===== src/rtl/fetch_pc_pipeline_if.sv =====
// Fetch-stage bus: next-PC / hazard / imem inputs in, PC and IF/ID register outputs back.
interface fetch_pc_pipeline_if #(
   parameter int COUNT_WIDTH = 32
);
   logic [31:0]            pcInput;
   logic                   pcWriteEnable;
   logic                   flush;
   logic [31:0]            instrIn;
   logic [31:0]            pcOut;
   logic [31:0]            pcPlus4;
   logic [31:0]            ifIdPc;
   logic [31:0]            ifIdPcPlus4;
   logic [31:0]            ifIdInstr;
   logic                   ifIdValid;
   logic                   misalignedFault;
   logic [COUNT_WIDTH-1:0] fetchCount;

   modport master (
      output pcInput, pcWriteEnable, flush, instrIn,
      input  pcOut, pcPlus4, ifIdPc, ifIdPcPlus4, ifIdInstr, ifIdValid,
             misalignedFault, fetchCount
   );

   modport slave (
      input  pcInput, pcWriteEnable, flush, instrIn,
      output pcOut, pcPlus4, ifIdPc, ifIdPcPlus4, ifIdInstr, ifIdValid,
             misalignedFault, fetchCount
   );
endinterface


===== src/rtl/fetch_pc_pipeline.sv =====
// Fetch stage: architectural PC, pc+4, IF/ID pipeline register, misaligned-target trap.
//
// state | meaning
// BOOT  | one bubble cycle after reset, PC held at RESET_VECTOR
// RUN   | normal fetch: misalign trap > flush > stall > advance
// FAULT | misaligned target seen; PC, IF/ID (bubble) and count frozen until reset
module fetch_pc_pipeline #(
   parameter logic [31:0] RESET_VECTOR = 32'h0000_0000,
   parameter logic [31:0] NOP_INSTR    = 32'h0000_0013,
   parameter int          COUNT_WIDTH  = 32
) (
   input logic                clk,
   input logic                reset,
   fetch_pc_pipeline_if.slave bus
);

   typedef enum logic [1:0] {
      BOOT  = 2'd0,
      RUN   = 2'd1,
      FAULT = 2'd2
   } state_t;

   state_t                 state;
   state_t                 state_next;
   logic                   pc_load;
   logic                   ifid_load;
   logic                   ifid_bubble;
   logic                   fault_set;
   logic                   misaligned;

   logic [31:0]            pc;
   logic [31:0]            if_id_pc;
   logic [31:0]            if_id_pc_plus4;
   logic [31:0]            if_id_instr;
   logic                   if_id_valid;
   logic                   fault;
   logic [COUNT_WIDTH-1:0] fetch_count;

   assign misaligned = (bus.pcInput[1:0] != 2'b00);

   // State register.
   always_ff @(posedge clk or posedge reset) begin
      if (reset) begin
         state <= BOOT;
      end else begin
         state <= state_next;
      end
   end

   // Next state and per-edge datapath controls; the trap only applies on edges that load the PC.
   always_comb begin
      state_next  = state;
      pc_load     = 1'b0;
      ifid_load   = 1'b0;
      ifid_bubble = 1'b0;
      fault_set   = 1'b0;
      case (state)
         BOOT: begin
            state_next  = RUN;
            ifid_bubble = 1'b1;
         end
         RUN: begin
            if ((bus.flush || bus.pcWriteEnable) && misaligned) begin
               state_next  = FAULT;
               fault_set   = 1'b1;
               ifid_bubble = 1'b1;
            end else if (bus.flush) begin
               pc_load     = 1'b1;
               ifid_bubble = 1'b1;
            end else if (bus.pcWriteEnable) begin
               pc_load   = 1'b1;
               ifid_load = 1'b1;
            end
         end
         FAULT: begin
            ifid_bubble = 1'b1;
         end
         default: begin
            state_next  = BOOT;
            ifid_bubble = 1'b1;
         end
      endcase
   end

   // PC, IF/ID register, sticky fault flag and fetch counter.
   always_ff @(posedge clk or posedge reset) begin
      if (reset) begin
         pc             <= RESET_VECTOR;
         if_id_pc       <= 32'd0;
         if_id_pc_plus4 <= 32'd0;
         if_id_instr    <= NOP_INSTR;
         if_id_valid    <= 1'b0;
         fault          <= 1'b0;
         fetch_count    <= '0;
      end else begin
         if (pc_load) begin
            pc <= bus.pcInput;
         end
         if (fault_set) begin
            fault <= 1'b1;
         end
         if (ifid_load) begin
            if_id_pc       <= pc;
            if_id_pc_plus4 <= bus.pcPlus4;
            if_id_instr    <= bus.instrIn;
            if_id_valid    <= 1'b1;
            fetch_count    <= fetch_count + 1'b1;
         end else if (ifid_bubble) begin
            // Bubble keeps the stale pc/pc+4 so downstream debug still sees the last fetch.
            if_id_instr <= NOP_INSTR;
            if_id_valid <= 1'b0;
         end
      end
   end

   assign bus.pcOut           = pc;
   assign bus.pcPlus4         = pc + 32'd4;
   assign bus.ifIdPc          = if_id_pc;
   assign bus.ifIdPcPlus4     = if_id_pc_plus4;
   assign bus.ifIdInstr       = if_id_instr;
   assign bus.ifIdValid       = if_id_valid;
   assign bus.misalignedFault = fault;
   assign bus.fetchCount      = fetch_count;

endmodule

===== src/flat_wrapper.sv =====
// flat-port wrapper written by rule: the top's interface ports become plain ports
module fetch_pc_pipeline_flat 
#(
   parameter logic [31:0] RESET_VECTOR = 32'h0000_0000,
   parameter logic [31:0] NOP_INSTR    = 32'h0000_0013,
   parameter int          COUNT_WIDTH  = 32
)
  (clk, reset, bus_pcInput, bus_pcWriteEnable, bus_flush, bus_instrIn, bus_pcOut, bus_pcPlus4, bus_ifIdPc, bus_ifIdPcPlus4, bus_ifIdInstr, bus_ifIdValid, bus_misalignedFault, bus_fetchCount);
  fetch_pc_pipeline_if #(.COUNT_WIDTH(COUNT_WIDTH)) bus_i ();
  input logic clk;
  input logic reset;
  input wire logic [$bits(bus_i.pcInput)-1:0] bus_pcInput;
  input wire logic [$bits(bus_i.pcWriteEnable)-1:0] bus_pcWriteEnable;
  input wire logic [$bits(bus_i.flush)-1:0] bus_flush;
  input wire logic [$bits(bus_i.instrIn)-1:0] bus_instrIn;
  output wire logic [$bits(bus_i.pcOut)-1:0] bus_pcOut;
  output wire logic [$bits(bus_i.pcPlus4)-1:0] bus_pcPlus4;
  output wire logic [$bits(bus_i.ifIdPc)-1:0] bus_ifIdPc;
  output wire logic [$bits(bus_i.ifIdPcPlus4)-1:0] bus_ifIdPcPlus4;
  output wire logic [$bits(bus_i.ifIdInstr)-1:0] bus_ifIdInstr;
  output wire logic [$bits(bus_i.ifIdValid)-1:0] bus_ifIdValid;
  output wire logic [$bits(bus_i.misalignedFault)-1:0] bus_misalignedFault;
  output wire logic [$bits(bus_i.fetchCount)-1:0] bus_fetchCount;
  assign bus_i.pcInput = bus_pcInput;
  assign bus_i.pcWriteEnable = bus_pcWriteEnable;
  assign bus_i.flush = bus_flush;
  assign bus_i.instrIn = bus_instrIn;
  assign bus_pcOut = bus_i.pcOut;
  assign bus_pcPlus4 = bus_i.pcPlus4;
  assign bus_ifIdPc = bus_i.ifIdPc;
  assign bus_ifIdPcPlus4 = bus_i.ifIdPcPlus4;
  assign bus_ifIdInstr = bus_i.ifIdInstr;
  assign bus_ifIdValid = bus_i.ifIdValid;
  assign bus_misalignedFault = bus_i.misalignedFault;
  assign bus_fetchCount = bus_i.fetchCount;
  fetch_pc_pipeline #(.RESET_VECTOR(RESET_VECTOR), .NOP_INSTR(NOP_INSTR), .COUNT_WIDTH(COUNT_WIDTH)) u_core (.clk(clk), .reset(reset), .bus(bus_i));
endmodule

===== config.mk =====
export PLATFORM = asap7
export DESIGN_NAME = fetch_pc_pipeline_flat
export DESIGN_NICKNAME = d
export VERILOG_FILES = /design/src/rtl/fetch_pc_pipeline_if.sv /design/src/rtl/fetch_pc_pipeline.sv /design/src/flat_wrapper.sv
export SDC_FILE = /design/constraint.sdc
export NUM_CORES = 1
export LEC_CHECK = 0
export CAP_MARGIN = 20
export CORE_MARGIN = 3
export CORE_UTILIZATION = 29
export CORNER = BC
export CTS_BUF_LIST = BUFx4_ASAP7_75t_R
export DETAILED_ROUTE_END_ITERATION = 12
export DONT_BUFFER_PORTS = 1
export PLACE_DENSITY = 0.52
export SLEW_MARGIN = 25
export SYNTH_ARGS = -nofsm -noshare
export SYNTH_HDL_FRONTEND = slang
export SYNTH_SLANG_ARGS = --single-unit

===== constraint.sdc =====
# times in ps, capacitances in fF
create_clock -name clk -period 1540 [get_ports clk]
set_clock_uncertainty 15 [all_clocks]
set_input_delay 231 -clock clk [delete_from_list [all_inputs] [get_ports clk]]
set_output_delay 231 -clock clk [all_outputs]
set_load 2 [all_outputs]

# Yosys cells after proc, flatten, opt, wreduce, memory -nomap -nowiden
# Index checks and enable logic that the tools add are counted.
# classes
add_sub_neg	2
eq_ne	3
mux	18
n_bitwise	1
reduce_logical	6
# ops
cell	n
32-bit 2-to-1 mux	2
32-bit by 1-bit adder with 32-bit output (second input constant)	1
32-bit by 3-bit adder with 32-bit output (second input constant)	1
1-bit 2-to-1 mux	14
2-bit one-hot mux with 3 select lines	1
2-bit nonzero test	2
2-bit by 1-bit == test with 1-bit output (second input constant)	1
2-bit == test (second input constant)	1
2-bit zero test	1
2-bit 2-to-1 mux	1
2-bit by 1-bit inequality test with 1-bit output (second input constant)	1
2-bit AND reduction	1
1-bit logical AND	1
1-bit logical OR	1
1-bit NOT	1
# word_totals
regBits	164
out_inout_bits	194
word_cells	38

# Longest topological paths before layout
# Gate-level depths: netlist of the first run.
# logic_depth
word_depth	6
mapped_depth	7
depth_no_buf	5

# Worst setup path before layout of the first run
# Ideal clock, no wire load.
# synth_timing
path_type	register -> output
startpoint	register u_core.pc[2], in the netlist u_core.bus.pcOut[2]
endpoint	output bus_pcPlus4[21]
t_arrival_ps	207.8
path_slack_ps	1086.2
path_stages_with_launch	6
cell_sequence	DFFASRHQNx1 > OR5x2 > OR3x2 > BUFx6f > OR4x1 > XNOR2x1
# synth_via
elab_chain_cells	1
# synth_rtl
element	line	text
start, declared	fetch_pc_pipeline.sv:31	logic [31:0] pc;
start signal, assigned	fetch_pc_pipeline.sv:97	pc <= bus.pcInput;
32-bit by 3-bit adder with 32-bit output	fetch_pc_pipeline.sv:117	assign bus.pcPlus4 = pc + 32'd4;
end, declared	flat_wrapper.sv:17	output wire logic [$bits(bus_i.pcPlus4)-1:0] bus_pcPlus4;
# No other way between the ends.

# Worst setup path after layout of the first run
# layout_timing
startpoint	register u_core.pc[2], in the netlist u_core.bus.pcOut[2]
endpoint	output bus_pcPlus4[27]
# The elaborated chain is that of the path after synthesis.

==> metrics, run 1 <==
Max Clk Rate 1840 MHz; Top cell by count, worst path OR4x1; design area 125 um2; gr ovfl total 0; fin nets 964; first-pass GRT wire length 4680 um; # diodes 0; fin crit share 35.2%; CP max FO 9; Final Util 32.6%; Core Rows 72; vias per cell 6.71; Port Buffers 0; post-cts gate resize count 0; Power Dens Cells 1840 mW/mm2; Total GRT Usage 5.98%; Initial Util 29.5%; final setup vio count 0; type of origin of the critical path flip-flop; Mapped Avg Cell Area 0.150 um2; Critical Path Max Stage Delay 67 ps; share of cells above drive strength 1 22.1%; reg2reg setup slack 1205 ps; Final Critical Period 542 ps; # H-tree levels 4; clock sinks 162; WP buf/inv 0; RSZ-0062 raised after global routing false; drt wl/cell 3.14 um; worst-path cell chain OR5x2, OR4x1, OR4x1, XNOR2x1; total wire length 3310 um; CTS tree built; Static Leakage 61.7 nW; number of global-route vias before repair 6494; HP Class reg -> reg; Final ANT Viol Nets 0; die area 661 um2; WP depth 4; Longest Clk Path Bufs 2; worst path arrival time 296 ps; worst vdd ir 570 uV; Worst R2R Path Depth 5; Required @ worst endpoint 1294 ps; Mapped Area 113 um2; hold depth 1; DP HPWL 2590 um; Yosys cell types 28; DRC viols 0; io pins 262; Die Span Y 25.7 um; drt pass-1 iters 4; drt initial violations 166; placed cell areas 121 um2; core area 382 um2; Yosys warning count 1; proportion of synthesized chip area in sequential cells 54.5%; Post-Route Setup TNS 0 ps; final hold vios 0; async set-reset flop share out of synthesis 100%; Tightest Pin Transition 233 ps; Max transition margin 27.3%; P&R area growth vs syn 10.6%; # Max-Cap Violations 0; filler instances 1854; top_reg_cell synth DFFASRHQNx1; clock tree root driver cell BUFx4; largest net degree at the start of global routing 108; CP endpoint kind output pin; clock latency on the worst-skew pair 61 ps; CP top delay family simple AND/OR/NAND/NOR gates; Reg clk slew, reported paths 20 ps; Pins Over Slew Limit 0; GPL Wtd Cong 0.543; number of setup buffers added after CTS 0; count of state elements after synthesis 162; CP Class reg -> out; Via Count 7070; Inserted Clock Buffers 17; hold_buf cts 0; Syn Inst Count 753; die width 25.7 um; CP max stage cell DFFASRHQNx1; status complete, no violations
## where the power goes
part / leakage, nW / internal [mW] / switching, mW
Combinational: 42.2 / 0.0112 / 0.0206
Sequential: 17.4 / 0.101 / 0.00323
Clock: 2.15 / 0.0328 / 0.0610
Total: 61.7 / 0.145 / 0.0848
## synth_stat cells (6+ instances only)
library cell / number / share of area (%)
INVx1: 168 / 6.5
DFFASRHQNx1: 162 / 55
NAND2x1: 64 / 5.0
OA21x2: 64 / 5.8
XNOR2x2: 40 / 5.7
AND2x2: 39 / 3.0
BUFx2: 39 / 2.5
AO21x1: 30 / 2.3
AO22x1: 29 / 3.4
OR4x1: 29 / 2.6
OR3x1: 25 / 1.9
OR2x2: 12 / 0.93
OR5x1: 11 / 1.1
XNOR2x1: 10 / 1.6
OAI21x1: 8 / 0.83
NOR2x1: 6 / 0.47
## registers in the layout, indices dropped and copies added (netlist names)
signal and count:
u_core.bus.fetchCount 32, u_core.bus.ifIdInstr 32, u_core.bus.ifIdPcPlus4 32, u_core.bus.pcOut 32, u_core.bus.ifIdPc 30, u_core.state 2, u_core.bus.ifIdValid 1, u_core.bus.misalignedFault 1
## stage by stage
step | setup WS, ps | hold WS (ps) | instances | power [mW]
2_1_floorplan | 871 | 20.9 | 914 | 0.136
5_1_grt | 981 | 24.8 | 1053 | 0.240
4_1_cts | 989 | 22.9 | 1052 | 0.234
3_5_place_dp | 1022 | 22.5 | 1020 | 0.140
3_3_place_gp | 1027 | 22.5 | 1020 | 0.140
6_report | 998 | 22.6 | 1053 | 0.230
## final timing paths
path,to,startpoint
worst min register to register,u_core.bus.misalignedFault,u_core.bus.misalignedFault
min in group asynchronous,u_core.bus.ifIdInstr[17],reset
max in group asynchronous,u_core.bus.ifIdPc[27],reset
worst min-delay path,u_core.bus.misalignedFault,u_core.bus.misalignedFault
worst max register to register,u_core.bus.fetchCount[31],u_core.state[1]
worst max-delay path,bus_pcPlus4[27],u_core.bus.pcOut[2]
## placed cells by master (no fill, tap or decap), types with 28 or more instances in the layout
cell,instances
NAND2x1,64
OR4x1,28
XNOR2x2,40
AO21x1,30
OA21x2,64
DFFASRHQNx1,162
INVx1,167
TIEHIx1,162
AO22x1,29
AND2x2,39
## layer usage
layer	global-route usage (%)	part of all wire [%]	wire (um)	vias up
M1	-	-	-	2464
M2	10.3	31	1020	3904
M3	10.2	41	1370	486
M4	5.62	18	581	210
M5	3.91	10	341	4
M6	0	0	0	2
M7	0	0	0	-
## cell type report
type	instances	area, um2	share of cell area [%]
clock inverter	14	1.11	0.889
multi-input combinational	380	40.8	32.8
tap	144	4.20	3.37
tie	162	7.09	5.69
sequential	162	61.4	49.3
clock buffer	18	1.84	1.47
inverter	168	7.38	5.92
timing repair buffer	5	0.729	0.585
## cell families (layout without fill, tap and decap cells)
logic type	Yosys count	count (layout)	share of synthesized area [%]
AOI/OAI and AO/OA	136	136	12.9
other	1	162	0.0388
buffers and inverters	210	205	9.33
DFF	162	162	54.5
and+or+nand+nor	193	193	15.8
xor gates and xnor gates	51	51	7.39
Note: power is estimated with default switching activity, not from simulation.
==> run 2: changes to the inputs <==
==> constraint.sdc (replaced) <==
# times in ps, capacitances in fF
create_clock -name clk -period 550 [get_ports clk]
set_clock_uncertainty 15 [all_clocks]
set_input_delay 82.5 -clock clk [delete_from_list [all_inputs] [get_ports clk]]
set_output_delay 82.5 -clock clk [all_outputs]
set_load 2 [all_outputs]
==> run 2 against run 1 <==
Count of clock-buffer cells in the layout is the same. Cell area grew 1.3%. Sequential cell count is the same. Clock power grew to 2.9 times the previous value. Critical path depth is the same. Die area is the same. Power grew to 2.9 times the previous value. Register-to-register slack lost 940 ps. Global-route usage grew 0.15 points. Hold slack lost 17 ps. Critical endpoint is now bus_pcPlus4[24].
==> metrics, run 2 (synthesis results as in run 1) <==
status complete, no violations (unchanged); core area 382 um2 (unchanged); Total GRT Usage 6.12% (was 5.98%); worst path arrival time 295 ps (was 296 ps); die area 661 um2 (unchanged); DP HPWL 2720 um (was 2590 um); CP endpoint kind output pin (unchanged); Max transition margin 51.8% (was 27.3%); clock sinks 162 (unchanged); CP max FO 9 (unchanged); Final Critical Period 392 ps; Max Clk Rate 2550 MHz; Tightest Pin Transition 154 ps (was 233 ps); reg2reg setup slack 262 ps (was 1205 ps); DRC viols 0 (unchanged); drt wl/cell 3.23 um (was 3.14 um); commonest cells after routing, fill and taps aside 167 x INVx1, 162 x DFFASRHQNx1, 162 x TIEHIx1 (unchanged); drt pass-1 iters 4 (unchanged); # diodes 0 (unchanged); worst-path cell chain OR5x2, OR4x1, OR4x1, XNOR2x1 (unchanged); M4 Wirelength 562 um (was 581 um); HP Class in -> reg (was reg -> reg); largest net degree at the start of global routing 60 (was 108); Critical path origin u_core.bus.pcOut[2] (unchanged); gr ovfl total 0 (unchanged); post-cts gate resize count 0 (unchanged); GPL Wtd Cong 0.535 (was 0.543); Critical Path Max Stage Delay 68 ps (was 67 ps); CTS tree built (unchanged); Min Hold Slack 5.41 ps (was 22.6 ps); final setup vio count 0 (unchanged); Die Span Y 25.7 um (unchanged); Power Dens Cells 5210 mW/mm2 (was 1840 mW/mm2); Reg clk slew, reported paths 25 ps (was 20 ps); number of setup buffers added after CTS 0 (unchanged); Final ANT Viol Nets 0 (unchanged); Static Leakage 62.5 nW (was 61.7 nW); P&R area growth vs syn 12.0% (was 10.6%); total wire length 3420 um (was 3310 um); fin crit share 71.4%; Via Count 7242 (was 7070); drt initial violations 129 (was 166); number of global-route vias before repair 6490 (was 6494); hold_sp bus_instrIn[30] (was u_core.bus.misalignedFault); first-pass GRT wire length 4780 um (was 4680 um); Post-Route Setup TNS 0 ps (unchanged); io pins 262 (unchanged); clock latency on the worst-skew pair 60 ps (was 61 ps); most common cell after layout, fill and taps aside INVx1 (unchanged); worst r2r src u_core.state[1] (unchanged); die width 25.7 um (unchanged); CP Class reg -> out (unchanged); Port Buffers 0 (unchanged); CP max stage cell DFFASRHQNx1 (unchanged); # Max-Cap Violations 0 (unchanged); # H-tree levels 4 (unchanged); total power 658 uW (was 230 uW); fin nets 971 (was 964); filler instances 1834 (was 1854); RSZ-0062 raised after global routing false (unchanged); clock tree root driver cell BUFx4 (unchanged); Pins Over Slew Limit 0 (unchanged); final hold vios 0 (unchanged); M2 Wirelength 1120 um (was 1020 um); Core Rows 72 (unchanged); Inserted Clock Buffers 17 (unchanged); Top cell by count, worst path OR4x1 (unchanged); vias per cell 6.83 (was 6.71); Longest Clk Path Bufs 2 (unchanged); Required @ worst endpoint 453 ps (was 1294 ps); Initial Util 29.5% (unchanged); M3 WL post-DR 1410 um (was 1370 um); type of origin of the critical path flip-flop (unchanged); worst vdd ir 1780 uV (was 570 uV); share of cells above drive strength 1 22.7% (was 22.1%)
==> run 2: stage by stage <==
stage	instances	worst slack, ps	cell area [um2]	util [%]
after global routing	1060	144	126	33.0
after CTS	1058	151	126	33.0
final	1060	158	126	33.0
after detailed placement	1024	221	122	31.9
after global placement	1023	224	122	31.8
after floorplan	914	29.8	120	-
==> run 2: report_power, final <==
part           internal [mW]  total (mW)  switching (mW)  leakage [nW]
Combinational         0.0319      0.0896          0.0576          42.8
Clock                 0.0951       0.276           0.181          2.32
Sequential             0.283       0.292         0.00915          17.4
==> run 2: layer usage <==
metal  GRT usage [%]  up-vias  share of wire, %
M6                 0        6                 0
M4              5.38      203                16
M7                 0        -                 0
M5              3.81        6               9.6
M1                 -     2477                 -
M2              10.9     4045                33
M3              10.5      505                41
==> run 2: final timing paths <==
check / to / cells past startpoint
setup / recovery: bus_pcPlus4[24] / 4
hold / removal: u_core.bus.ifIdInstr[30] / 1
setup reg to reg: u_core.bus.fetchCount[31] / 5
hold reg to reg: u_core.bus.misalignedFault / 1
max in group asynchronous: u_core.bus.ifIdInstr[4] / 2
min in group asynchronous: u_core.bus.ifIdInstr[17] / 1
==> run 2: cell type report <==
class                           count  area, um2  share of cell area [%]
Inverter                          168       7.38                    5.85
Timing Repair Buffer               12       1.34                    1.06
Clock buffer                       18       1.84                    1.46
Tie cell                          162       7.09                    5.62
Clock inverter                     14       2.08                    1.65
Multi-Input combinational cell    380       40.8                    32.4
Sequential cell                   162       61.4                    48.7
Tap cell                          144       4.20                    3.33
==> run 2: timing repair <==
action | 4_1_cts | 5_1_grt
hold buffers | 2 | 2
setup endpoints to repair | 0 | 0
endpoints found under the hold margin | 2 | 2
==> run 2: worst max-delay path, delay by kind of cell (launching register included) <==
family	cells	cell delay, ps
DFF	1	68
and+or+nand+nor	3	141
xor gates and xnor gates	1	23
==> run 3: changes to the inputs <==
==> constraint.sdc (replaced) <==
# times in ps, capacitances in fF
create_clock -name clk -period 410 [get_ports clk]
set_clock_uncertainty 15 [all_clocks]
set_input_delay 61.5 -clock clk [delete_from_list [all_inputs] [get_ports clk]]
set_output_delay 61.5 -clock clk [all_outputs]
set_load 2 [all_outputs]
==> run 3 against run 2 <==
Register-to-register slack worse by 130 ps. Core utilization is 2.1 points higher. Hold slack improved by 3.5 ps. Sequential cell count is the same. Worst setup slack lost 120 ps. Die area unchanged. Clock power up 26%.
==> metrics, run 3 (synthesis results as in run 1) <==
Post-Route Setup TNS 0 ps (unchanged); GPL Wtd Cong 0.545 (was 0.535); drt wl/cell 2.92 um (was 3.23 um); clock share of power 39.6% (was 42.0%); Via Count 7790 (was 7242); core area 382 um2 (unchanged); Max transition margin 49.2% (was 51.8%); first-pass GRT wire length 4890 um (was 4780 um); die area 661 um2 (unchanged); CP max FO 9 (unchanged); status complete, no violations (unchanged); Required @ worst endpoint 334 ps (was 453 ps); CTS tree built (unchanged); Die Span Y 25.7 um (unchanged); DRC viols 0 (unchanged); drt initial violations 132 (was 129); Final ANT Viol Nets 0 (unchanged); CP endpoint kind output pin (unchanged); sequential power share 44.6% (was 44.4%); Port Buffers 0 (unchanged); io pins 262 (unchanged); worst vdd ir 1900 uV (was 1780 uV); vias per cell 6.57 (was 6.83); worst r2r src u_core.bus.pcOut[2] (was u_core.state[1]); Worst R2R Path Depth 5 (unchanged); multi-input logic area 40.8 um2 (unchanged); FF-to-FF End u_core.bus.ifIdPcPlus4[25] (was u_core.bus.fetchCount[31]); reg2reg setup slack 132 ps (was 262 ps); RSZ-0062 raised after global routing false (unchanged); # diodes 0 (unchanged); hold_sp bus_instrIn[0] (was bus_instrIn[30]); largest net degree at the start of global routing 61 (was 60); Register Area 61.4 um2 (unchanged); type of origin of the critical path flip-flop (unchanged); internal power 565 uW (was 410 uW); Longest Clk Path Bufs 2 (unchanged); HP Class in -> reg (unchanged); # H-tree levels 4 (unchanged); Worst Hold Path EP u_core.bus.ifIdInstr[0] (was u_core.bus.ifIdInstr[30]); number of global-route vias before repair 7061 (was 6490); hold_buf cts 124 (was 2); hold depth 4 (was 1); Final Util 35.1% (was 33.0%); Reg clk slew, reported paths 19 ps (was 25 ps); drt pass-1 iters 4 (unchanged); Power Dens Cells 6550 mW/mm2 (was 5210 mW/mm2); filler instances 1799 (was 1834); Initial Util 29.5% (unchanged); die width 25.7 um (unchanged); commonest cells after routing, fill and taps aside 167 x INVx1, 162 x DFFASRHQNx1, 162 x TIEHIx1 (unchanged); post-cts gate resize count 0 (unchanged); clock sinks 162 (unchanged); share of cells above drive strength 1 32.0% (was 22.7%); sw power 314 uW (was 248 uW); gr ovfl total 0 (unchanged); total power 879 uW (was 658 uW); final setup vio count 0 (unchanged); Core Rows 72 (unchanged); Max Clk Rate 2680 MHz; worst path arrival time 297 ps (was 295 ps); Static Leakage 70.0 nW (was 62.5 nW); Total GRT Usage 6.22% (was 6.12%); # Max-Cap Violations 0 (unchanged); Pins Over Slew Limit 0 (unchanged); Inserted Clock Buffers 17 (unchanged); clock latency on the worst-skew pair 60 ps (about the same); combinational power share 15.8% (was 13.6%); sw frac 35.8% (was 37.7%); fin crit share 91.2%; total wire length 3470 um (was 3420 um); most common cell after layout, fill and taps aside INVx1 (unchanged); clock tree root driver cell BUFx4 (unchanged); P&R area growth vs syn 19.2% (was 12.0%); fin nets 1096 (was 971); number of setup buffers added after CTS 0 (unchanged); Tightest Pin Transition 162 ps (was 154 ps); Final Critical Period 374 ps; CP Class reg -> out (unchanged); final hold vios 0 (unchanged); DP HPWL 2700 um (was 2720 um)
-- run 3: changes by cell type in the layout (fill, tap and decap cells not counted) --
cell          before  now
INVx2              2    6
BUFx2              4  126
INVx4              5    3
BUFx16f            1    0
BUFx6f             2    5
CKINVDCx5p33       4    0
BUFx3              5    6
BUFx4             18   20
-- run 3: area by class of cell --
class / count / share of cell area [%]
tie: 162 / 5.28
inverter: 168 / 5.50
timing repair buffer: 137 / 7.78
sequential: 162 / 45.7
multi-input combinational: 380 / 30.4
clock buffer: 20 / 1.52
clock inverter: 12 / 0.641
tap: 144 / 3.13
-- run 3: worst max-delay path by stage --
| stage | start | endpoint | slack, ps |
|---|---|---|---|
| finish | u_core.bus.pcOut[2] | bus_pcPlus4[25] | 36 |
| global route | u_core.bus.pcOut[2] | bus_pcPlus4[25] | 24 |
| CTS | u_core.bus.pcOut[2] | bus_pcPlus4[25] | 28 |
| detailed placement | u_core.bus.pcOut[2] | bus_pcPlus4[25] | 100 |
| global placement | u_core.bus.pcOut[2] | bus_pcPlus4[25] | 103 |
| floorplan | reset | u_core.bus.ifIdInstr[0] | 119 |
-- run 3: critical path: stages, from the launching register on --
cell and delay (ps):
DFFASRHQNx1 66, OR5x2 54, OR4x1 53, OR4x1 37, XNOR2x1 23
-- run 3: power by group through the flow --
stage	Combinational [mW]	Clock (mW)	Sequential, mW
finish	0.139	0.348	0.392
detailed placement	0.122	0	0.404
floorplan	0.107	0	0.401
CTS	0.140	0.358	0.392
global placement	0.122	0	0.403
global route	0.147	0.374	0.392
-- run 3: stage by stage --
stage	cell area, um2	hold WS [ps]	setup WS [ps]	instances
2_1_floorplan	120	20.9	119	914
3_3_place_gp	122	22.2	103	1027
3_5_place_dp	122	22.5	100	1027
4_1_cts	134	0.183	27.6	1183
5_1_grt	134	2.50	23.7	1185
6_report	134	8.89	36.2	1185
-- run 3: layer usage --
metal	wire length, um	track usage [%]
M4	495	4.58
M6	0	0
M7	0	0
M2	1150	11.5
M3	1540	11.5
M5	271	3.29
